`src/rtl/dmem_bist_pkg.sv`:
```
// Shared types and helpers for the data-memory march BIST.
package dmem_bist_pkg;

  typedef enum logic [2:0] {
    IDLE,
    W_PAT,
    R_PAT,
    W_INV,
    R_INV,
    DONE
  } state_t;

  localparam logic [31:0] DEFAULT_SEED = 32'hA5A5_0000;

  // Background pattern for a word; the address term makes every word unique.
  function automatic logic [31:0] pat(input logic [31:0] seed, input logic [31:0] addr);
    return seed ^ addr;
  endfunction

endpackage

```
`src/rtl/dmem_bist_if.sv`:
```
// Data-memory port as seen by the BIST: address/write strobe/write data out, combinational read data back.
interface dmem_bist_if;
  logic [31:0] mem_addr;
  logic        mem_write_en;
  logic [31:0] mem_w_data;
  logic [31:0] mem_r_data;

  modport master (
    output mem_addr,
    output mem_write_en,
    output mem_w_data,
    input  mem_r_data
  );

  modport slave (
    input  mem_addr,
    input  mem_write_en,
    input  mem_w_data,
    output mem_r_data
  );
endinterface

```
`src/rtl/dmem_bist_addr_gen.sv`:
```
// Word address counter for the march: synchronous load, clamped up/down count, end-of-range flags.
module dmem_bist_addr_gen #(
  parameter int DEPTH = 64,
  parameter int AW    = 6
) (
  input  logic          clk,
  input  logic          reset,
  input  logic          i_load,
  input  logic [AW-1:0] i_loadVal,
  input  logic          i_up,
  input  logic          i_down,
  output logic [AW-1:0] o_addr,
  output logic          o_first,
  output logic          o_last
);

  localparam logic [AW-1:0] LAST_ADDR = AW'(DEPTH - 1);

  logic [AW-1:0] r_addr;

  // Counting is clamped at both ends so the address can never leave 0..DEPTH-1.
  always_ff @(posedge clk or negedge reset) begin
    if (!reset) begin
      r_addr <= '0;
    end else if (i_load) begin
      r_addr <= i_loadVal;
    end else if (i_up && !o_last) begin
      r_addr <= r_addr + 1'b1;
    end else if (i_down && !o_first) begin
      r_addr <= r_addr - 1'b1;
    end
  end

  assign o_addr  = r_addr;
  assign o_first = (r_addr == '0);
  assign o_last  = (r_addr == LAST_ADDR);

endmodule

```
`src/rtl/dmem_bist.sv`:
```
// March BIST for the data memory: ascending write, read/invert, descending read; reports first failure.
module dmem_bist
  import dmem_bist_pkg::*;
#(
  parameter int          DEPTH = 64,
  parameter logic [31:0] SEED  = DEFAULT_SEED,
  parameter int          ERR_W = 16
) (
  input  logic             clk,
  input  logic             reset,
  input  logic             i_start,
  output logic             o_busy,
  output logic             o_done,
  output logic             o_pass,
  output logic [ERR_W-1:0] o_errCount,
  output logic [31:0]      o_failAddr,
  output logic [31:0]      o_failData,
  dmem_bist_if.master      memBus
);

  localparam int AW = $clog2(DEPTH);

  state_t           r_state;
  logic [ERR_W-1:0] r_errCount;
  logic [31:0]      r_failAddr;
  logic [31:0]      r_failData;

  logic [AW-1:0] w_addr;
  logic          w_first;
  logic          w_last;
  logic          w_load;
  logic          w_up;
  logic          w_down;
  logic [31:0]   w_addr32;
  logic [31:0]   w_pat;
  logic [31:0]   w_expected;
  logic          w_isRead;
  logic          w_mismatch;

  dmem_bist_addr_gen #(
    .DEPTH(DEPTH),
    .AW   (AW)
  ) u_addrGen (
    .clk      (clk),
    .reset    (reset),
    .i_load   (w_load),
    .i_loadVal('0),
    .i_up     (w_up),
    .i_down   (w_down),
    .o_addr   (w_addr),
    .o_first  (w_first),
    .o_last   (w_last)
  );

  // W_INV at the top word keeps its address so the descending pass starts at DEPTH-1.
  always_comb begin
    w_load = 1'b0;
    w_up   = 1'b0;
    w_down = 1'b0;
    unique case (r_state)
      IDLE, DONE: w_load = i_start;
      W_PAT: begin
        w_up   = !w_last;
        w_load = w_last;
      end
      W_INV:   w_up   = !w_last;
      R_INV:   w_down = 1'b1;
      default: ;
    endcase
  end

  assign w_addr32   = {{(32 - AW){1'b0}}, w_addr};
  assign w_pat      = pat(SEED, w_addr32);
  assign w_expected = (r_state == R_INV) ? ~w_pat : w_pat;
  assign w_isRead   = (r_state == R_PAT) || (r_state == R_INV);
  assign w_mismatch = w_isRead && (memBus.mem_r_data != w_expected);

  always_ff @(posedge clk or negedge reset) begin
    if (!reset) begin
      r_state    <= IDLE;
      r_errCount <= '0;
      r_failAddr <= '0;
      r_failData <= '0;
    end else begin
      unique case (r_state)
        IDLE, DONE: begin
          if (i_start) begin
            r_state    <= W_PAT;
            r_errCount <= '0;
            r_failAddr <= '0;
            r_failData <= '0;
          end
        end
        W_PAT:   if (w_last) r_state <= R_PAT;
        R_PAT:   r_state <= W_INV;
        W_INV:   r_state <= w_last ? R_INV : R_PAT;
        R_INV:   if (w_first) r_state <= DONE;
        default: r_state <= IDLE;
      endcase

      // Only the first miss is captured; the counter sticks at all-ones.
      if (w_mismatch) begin
        if (r_errCount == '0) begin
          r_failAddr <= w_addr32;
          r_failData <= memBus.mem_r_data;
        end
        if (r_errCount != '1) begin
          r_errCount <= r_errCount + 1'b1;
        end
      end
    end
  end

  assign o_busy     = (r_state == W_PAT) || (r_state == R_PAT) ||
                      (r_state == W_INV) || (r_state == R_INV);
  assign o_done     = (r_state == DONE);
  assign o_pass     = o_done && (r_errCount == '0);
  assign o_errCount = r_errCount;
  assign o_failAddr = r_failAddr;
  assign o_failData = r_failData;

  assign memBus.mem_write_en = (r_state == W_PAT) || (r_state == W_INV);
  assign memBus.mem_addr     = o_busy ? w_addr32 : 32'd0;
  assign memBus.mem_w_data   = (r_state == W_PAT) ? w_pat :
                               (r_state == W_INV) ? ~w_pat : 32'd0;

endmodule
```
`src/flat_wrapper.sv`:
```
// flat-port wrapper written by rule: the top's interface ports become plain ports
module dmem_bist_flat import dmem_bist_pkg::*;
#(
  parameter int          DEPTH = 64,
  parameter logic [31:0] SEED  = DEFAULT_SEED,
  parameter int          ERR_W = 16
)
  (clk, reset, i_start, o_busy, o_done, o_pass, o_errCount, o_failAddr, o_failData, memBus_mem_addr, memBus_mem_write_en, memBus_mem_w_data, memBus_mem_r_data);
  dmem_bist_if memBus_i ();
  input  logic clk;
  input  logic reset;
  input  logic i_start;
  output logic o_busy;
  output logic o_done;
  output logic o_pass;
  output logic [ERR_W-1:0] o_errCount;
  output logic [31:0] o_failAddr;
  output logic [31:0] o_failData;
  output wire logic [$bits(memBus_i.mem_addr)-1:0] memBus_mem_addr;
  output wire logic [$bits(memBus_i.mem_write_en)-1:0] memBus_mem_write_en;
  output wire logic [$bits(memBus_i.mem_w_data)-1:0] memBus_mem_w_data;
  input wire logic [$bits(memBus_i.mem_r_data)-1:0] memBus_mem_r_data;
  assign memBus_mem_addr = memBus_i.mem_addr;
  assign memBus_mem_write_en = memBus_i.mem_write_en;
  assign memBus_mem_w_data = memBus_i.mem_w_data;
  assign memBus_i.mem_r_data = memBus_mem_r_data;
  dmem_bist #(.DEPTH(DEPTH), .SEED(SEED), .ERR_W(ERR_W)) u_core (.clk(clk), .reset(reset), .i_start(i_start), .o_busy(o_busy), .o_done(o_done), .o_pass(o_pass), .o_errCount(o_errCount), .o_failAddr(o_failAddr), .o_failData(o_failData), .memBus(memBus_i));
endmodule
```
`config.mk`:
```
export PLATFORM = ihp-sg13g2
export DESIGN_NAME = dmem_bist_flat
export DESIGN_NICKNAME = d
export VERILOG_FILES = /design/src/rtl/dmem_bist_pkg.sv /design/src/rtl/dmem_bist_if.sv /design/src/rtl/dmem_bist_addr_gen.sv /design/src/rtl/dmem_bist.sv /design/src/flat_wrapper.sv
export SDC_FILE = /design/constraint.sdc
export NUM_CORES = 1
export LEC_CHECK = 0
export ABC_AREA = 0
export BUFFER_PORTS_ARGS = -buffer_cell sg13g2_buf_1
export CAP_MARGIN = 20
export CORE_ASPECT_RATIO = 1.75
export CORE_UTILIZATION = 47
export DETAILED_ROUTE_END_ITERATION = 7
export PLACE_DENSITY = 0.82
export RECOVER_POWER = 25
export SLEW_MARGIN = 10
export SYNTH_ARGS = -nofsm -noshare
export SYNTH_HDL_FRONTEND = slang
export SYNTH_SLANG_ARGS = --single-unit
```
`constraint.sdc`:
```
create_clock -name clk -period 1.4 [get_ports clk]
set_input_delay 0.14 -clock clk [delete_from_list [all_inputs] [get_ports clk]]
set_output_delay 0.14 -clock clk [all_outputs]
set_load 0.005 [all_outputs]
```
== After elaboration in Yosys (flattened, before gate mapping) ==
Cells that the tools add are included.
W data, S select, Z words.

* Bits in registers: 89
* Input bits: 35

* Eq/ne operators: 11
* Mux-type cells: 27
* Add/sub/neg operators: 3
* Bitwise logic cells: 1
* Reductions and logical operators: 18

{| class="wikitable"
|+ Operators with widths
! operator !! count
|-
| $mux W32 || 11
|-
| $mux W16 || 4
|-
| $ne A32 B32 Y1 || 1
|-
| $not A32 Y32 || 1
|-
| $mux W6 || 4
|-
| $add A16 B1 Y16 const B || 1
|-
| $logic_not A16 Y1 || 1
|-
| $ne A16 B16 Y1 const B || 1
|-
| $pmux W3 S5 || 1
|-
| $mux W3 || 4
|-
| $add A6 B1 Y6 const B || 1
|-
| $eq A3 B2 Y1 const B || 2
|-
| $eq A3 B3 Y1 const B || 2
|-
| $eq A6 B6 Y1 const B || 1
|-
| $logic_not A6 Y1 || 1
|-
| $sub A6 B1 Y6 const B || 1
|-
| $logic_or A1 B1 Y1 || 5
|-
| $logic_and A1 B1 Y1 || 4
|-
| $ne A2 B2 Y1 const B || 2
|-
| $reduce_or A2 Y1 || 2
|-
| $eq A3 B1 Y1 const B || 1
|-
| $logic_not A3 Y1 || 1
|-
| $reduce_and A3 Y1 || 1
|-
| $reduce_bool A3 Y1 || 1
|-
| other kinds (4) || 6
|}

== Longest topological paths before layout ==
* Depth after elaboration: 6
* Mapped depth: 11
* Mapped depth without buffers: 7

== Modules after synthesis ==
Synthesis repeated with hierarchy kept, for this count alone.

* Cells, all modules: 549
* Area total of the unflattened synthesis: 8589.2 µm²

{| class="wikitable"
|+ By module, submodules not included
! module !! cells each !! seq. area each (µm²) !! instances !! area an instance (µm²)
|-
| dmem_bist || 475 || 4066.1 || 1 || 7624.0
|-
| dmem_bist_addr_gen || 74 || 293.9 || 1 || 965.2
|}

== Worst setup path after synthesis ==
Ideal clock, no wire load.

* Path type: reg-to-reg
* From: register u_core.r_state[2]
* To: register u_core.r_failAddr[5] (netlist: u_core.o_failAddr[5])
* Required time: 1278 ps
* Arrival: 1262 ps
* Period minus slack after synthesis: 1384 ps
* Setup slack: 16 ps
* Library setup time: 122 ps
* Cell stages (with the launch flop): 12
* Path through: dfrbpq_1 -> buf_8 -> nand2b_2 -> buf_4 -> nor4_1 -> nand4_1 -> a22oi_1 -> buf_4 -> or3_2 -> buf_16 -> buf_16 -> mux2_1

* Cells in the longest elaborated chain, start to end: 5
* Elaborated cells on any way between the ends: 12
* Classes of those cells: eq/ne: 4; mux: 4; reduce/logical: 4

{| class="wikitable"
|+ Ends and longest elaborated chain
! item !! line !! source
|-
| start, declared || dmem_bist.sv:23 || <nowiki>state_t r_state;</nowiki>
|-
| start signal, assigned || dmem_bist.sv:96 || <nowiki>W_INV: r_state <= w_last ? R_INV : R_PAT;</nowiki>
|-
| $eq A3 B3 Y1, or another cell as far along || dmem_bist.sv:74, dmem_bist.sv:75 ||
|-
| $mux W32 or $reduce_or A2 Y1 (tied branches) || dmem_bist.sv:74, dmem_bist.sv:85 ||
|-
| $ne A32 B32 Y1 or $mux W32 (tied branches) || dmem_bist.sv:76, dmem_bist.sv:85 ||
|-
| $logic_and A1 B1 Y1 or $mux W32 (tied branches) || dmem_bist.sv:76, dmem_bist.sv:103 ||
|-
| $mux W32 (*) || dmem_bist.sv:102 || <nowiki>if (w_mismatch) begin</nowiki>
|-
| end signal, assigned || dmem_bist.sv:104 || <nowiki>r_failAddr <= w_addr32;</nowiki>
|-
| end, declared || dmem_bist.sv:25 || <nowiki>logic [31:0] r_failAddr;</nowiki>
|}

Every way passes the cells marked *; elsewhere a longest branch is shown, timed or not.
A chain may end at the register's enable or synchronous reset.

== Final worst setup path ==
* From: register u_core.u_addrGen.r_addr[0] (netlist: u_core.u_addrGen.o_addr[0])
* To: register u_core.r_failData[29] (netlist: u_core.o_failData[29])

* Cells in the longest elaborated chain, start to end: 5

{| class="wikitable"
|+ Ends and longest elaborated chain
! item !! line !! source
|-
| start, declared || dmem_bist_addr_gen.sv:19 || <nowiki>logic [AW-1:0] r_addr;</nowiki>
|-
| start signal, assigned || dmem_bist_addr_gen.sv:26 || <nowiki>r_addr <= i_loadVal;</nowiki>
|-
| start signal, assigned || dmem_bist_addr_gen.sv:28 || <nowiki>r_addr <= r_addr + 1'b1;</nowiki>
|-
| start signal, assigned || dmem_bist_addr_gen.sv:30 || <nowiki>r_addr <= r_addr - 1'b1;</nowiki>
|-
| $not A32 Y32 || dmem_bist.sv:74 || <nowiki>assign w_expected = (r_state == R_INV) ? ~w_pat : w_pat;</nowiki>
|-
| $mux W32 (*) || dmem_bist.sv:74 ||
|-
| $ne A32 B32 Y1 (*) || dmem_bist.sv:76 || <nowiki>assign w_mismatch = w_isRead && (memBus.mem_r_data != w_expected);</nowiki>
|-
| $logic_and A1 B1 Y1 (*) || dmem_bist.sv:76 ||
|-
| $mux W32 (*) || dmem_bist.sv:102 ||
|-
| end signal, assigned || dmem_bist.sv:105 || <nowiki>r_failData <= memBus.mem_r_data;</nowiki>
|-
| end, declared || dmem_bist.sv:26 || <nowiki>logic [31:0] r_failData;</nowiki>
|}

Marked as above.

==> run summary <==
outcome: finished, violations left
violated checks: max-fanout violations, negative setup slack
Die Width: 139.0 um
Clock Power Share: 24.2%
Switching Share: 25.00%
Synth Register Bits: 89
Total Routing Usage GR: 9.511%
via density per instance: 5.903
CP peak stage delay: 0.21 ns
Layout area overhead: 32.52%
Worst Max-Slew Pin Slew: 0.2488 ns
PD cells: 877.5 nW/um^2
Inserted Diodes: 0
die area: 30170 um^2
CP Max Fanout: 8
Worst-path clk slew: 0.03 ns
Setup WS post-layout: -0.06550 ns
Power Internal: 7759 uW
Max Freq: 0.6824 GHz
Seq pwr share: 44.0%
Synth Cell Area: 8898 um^2
hpwl dp: 17.27 mm
worst path required time: 1.58 ns
Top Ports: 183
CP Launch Type: flip-flop
Final Setup Violations: 62
DRC: 0
Tmin final: 1.466 ns
Well Taps: 0
cells after synthesis: 502
Slowest-stage cell, CP: or4_1
RSZ-0062 raised after global routing: true
Port Buffer Count: 156
Pre-Repair DR Iteration Count: 4
Routed Antenna Nets: 0
leak pwr: 0.5088 uW
H-tree depth: 4
Die Ht: 217.0 um
Crit Path Class: reg -> reg
initial core utilization: 48.31%
maximum VDD drop: 0.01268 V
Max-slew headroom: 90.08%
Clk Latency, worst-skew pair: 0.30 ns
clock sinks: 89
pins over their fanout limit: 1
syn_area_per_cell: 17.72 um^2
layout net count: 793
Metal2 WL: 11.45 mm
worst-path cell chain: xnor2_1 > nand4_1 > or4_1 > a22oi_1 > or3_2 > buf_8 > buf_8 > mux2_1
Seq/Total Area, Yosys: 49.00%
fin util: 64.02%
row count: 47
WP buf/inv: 2
Metal3 routed WL: 9.021 mm
WL/cell: 28.01 um
vias in the first global route: 4489
yosys warns: 1
global route total overflow: 0
CTS Root Cell: buf_8
final clock skew: 0.004170 ns
Vias: 4504
number of library cell types mapped by synthesis: 35
initial antenna violation count: 0
Metal4 wire length: 894 um
dominant synthesized flop cell: dfrbpq_1
max-slew violations: 0
switching power: 2587 uW
combinational share of power: 31.8%
Post-Place Cells: 730
1st-iter DRT viols: 367
TritonCTS clock tree: built
clock tree buffer depth: 2
setup tns final: -1.658 ns
Hold Path Class: in -> reg
global-route wire length before repair: 32.01 mm
Cell Area, Placed: 10500 um^2
maximum number of pins on one net before global-route repair: 17
share of cells above drive strength 1: 10.35%
Hold Fails Final Rpt: 0
Critical Path Sink Type: flip-flop
period utilization: 104.7%
placer congestion estimate: 0.6052
Final Instance Count excl. Fillers: 763
cell family with most CP delay: simple AND/OR/NAND/NOR gates
Post-Route WL: 21.37 mm
clock buffer count from CTS: 17
core area: 18420 um^2
fillers: 895
post-route cell area: 11790 um^2
Final Hold Slack: 0.05699 ns
Max Cap Violations: 0
crit-path most repeated cell: buf_8
crit path DAT: 1.64 ns
-- metal layers --
layer,vias up,track usage [%]
Metal1,2242,-
Metal2,2091,25.69
Metal3,169,13.74
Metal4,2,0
Metal5,-,0
-- state kept, by name, summed over array words and instances, names as in the netlist --
| signal | flops |
|---|---|
| u_core.o_failData | 32 |
| u_core.u_addrGen.o_addr | 6 |
| u_core.o_errCount | 16 |
| u_core.o_failAddr | 32 |
| u_core.r_state | 3 |
-- cells in the mapped netlist (3+ instances only) --
cell / instances / area, um^2
xnor2_1: 15 / 217.7
nand3_1: 7 / 63.50
buf_16: 5 / 226.8
buf_4: 7 / 101.6
buf_2: 8 / 72.58
nor3_1: 6 / 54.43
mux2_1: 38 / 689.5
and4_1: 3 / 43.55
a22oi_1: 3 / 32.55
and3_1: 34 / 431.8
a21o_1: 7 / 88.91
nand3b_1: 8 / 101.6
or2_1: 5 / 45.36
nand2_1: 17 / 123.4
inv_1: 18 / 97.98
nand2b_1: 8 / 72.58
buf_1: 59 / 428.2
dfrbpq_1: 89 / 4360
and2_1: 48 / 435.5
nor2b_1: 12 / 108.9
buf_8: 3 / 70.76
a221oi_1: 10 / 145.2
nor4_1: 12 / 130.6
o21ai_1: 19 / 172.4
nor2_1: 23 / 166.9
a21oi_1: 13 / 117.9
nand4_1: 13 / 141.5
-- kinds of logic after synthesis --
family	after synthesis	share of synthesized area, %
buffers and inverters	100	11.22
DFF	89	49.00
other	1	0.08157
muxes	38	7.749
AOI/OAI and AO/OA	53	6.422
xor gates and xnor gates	16	2.610
and+or+nand+nor	205	22.92
-- stage by stage --
| stage | setup WS, ns | total power (uW) |
|---|---|---|
| 6_report | -0.06550 | 10350 |
| 5_1_grt | -0.1768 | 10850 |
| 4_1_cts | -0.07174 | 10230 |
| 3_5_place_dp | -0.1870 | 7542 |
| 3_3_place_gp | -0.1534 | 7437 |
| 2_1_floorplan | 0.01641 | 6454 |
-- timing repair --
| action | CTS | global route |
|---|---|---|
| setup buffers | 6 | 4 |
| endpoints found under the setup margin | 107 | 108 |
| pin swaps | 12 | 21 |
| resized for setup | 27 | 34 |
| hold buffers | 0 | 0 |
| endpoints found under the hold margin | 0 | 0 |
-- power by group through the flow --
stage	sequential, uW	clock (uW)	combinational (uW)
final	4560	2500	3290
after global routing	4610	2620	3610
after detailed placement	4580	0	2960
after CTS	4560	2530	3140
after global placement	4560	0	2870
after floorplan	4550	0	1910
-- cells in the final DEF, fill, tap and decap left out, types with 3 or more instances in the layout --
cell type,instances
nand4_1,13
nand3b_1,8
buf_4,4
nor3_1,5
and3_1,33
a21o_1,7
nor2b_1,12
buf_8,19
nor4_1,8
buf_2,9
inv_1,25
a21oi_1,12
nand2_1,16
nor2_2,6
nand2b_1,8
o21ai_1,19
xnor2_1,15
a22oi_1,3
tielo,26
nand3_1,7
or2_1,5
and2_1,47
a221oi_1,10
dfrbpq_1,84
dfrbpq_2,5
nor2_1,19
buf_1,256
nor4_2,4
mux2_1,38
buf_16,23
and4_1,3
-- cell type report --
type                       instances  area, um^2  share of cell area (%)
multi-input combinational        312        3609                   30.60
tie                               26       188.7                   1.600
inverter                          18       97.98                  0.8309
timing repair buffer             294        2740                   23.23
clock buffer                      17       749.3                   6.355
sequential                        89        4369                   37.05
clock inverter                     7       38.10                  0.3231
-- path summary, 6_finish.rpt --
path,startpoint,endpoint,slack (ns),cells past startpoint
worst max-delay path,u_core.u_addrGen.o_addr[0],u_core.o_failData[29],-0.07,8
worst min-delay path,memBus_mem_r_data[5],u_core.o_failData[5],0.06,2
worst max register to register,u_core.u_addrGen.o_addr[0],u_core.o_failData[29],-0.07,8
worst min register to register,u_core.o_failAddr[28],u_core.o_failAddr[28],0.27,1
max in group asynchronous,reset,u_core.o_failAddr[22],0.62,4
min in group asynchronous,reset,u_core.r_state[2],0.28,2
-- worst reg2reg max path: stages (launching register included) --
cell	delay [ns]
dfrbpq_2	0.19
xnor2_1	0.14
nand4_1	0.16
or4_1	0.21
a22oi_1	0.11
or3_2	0.16
buf_8	0.12
buf_8	0.09
mux2_1	0.15
Note: power is estimated with default switching activity, not from simulation.
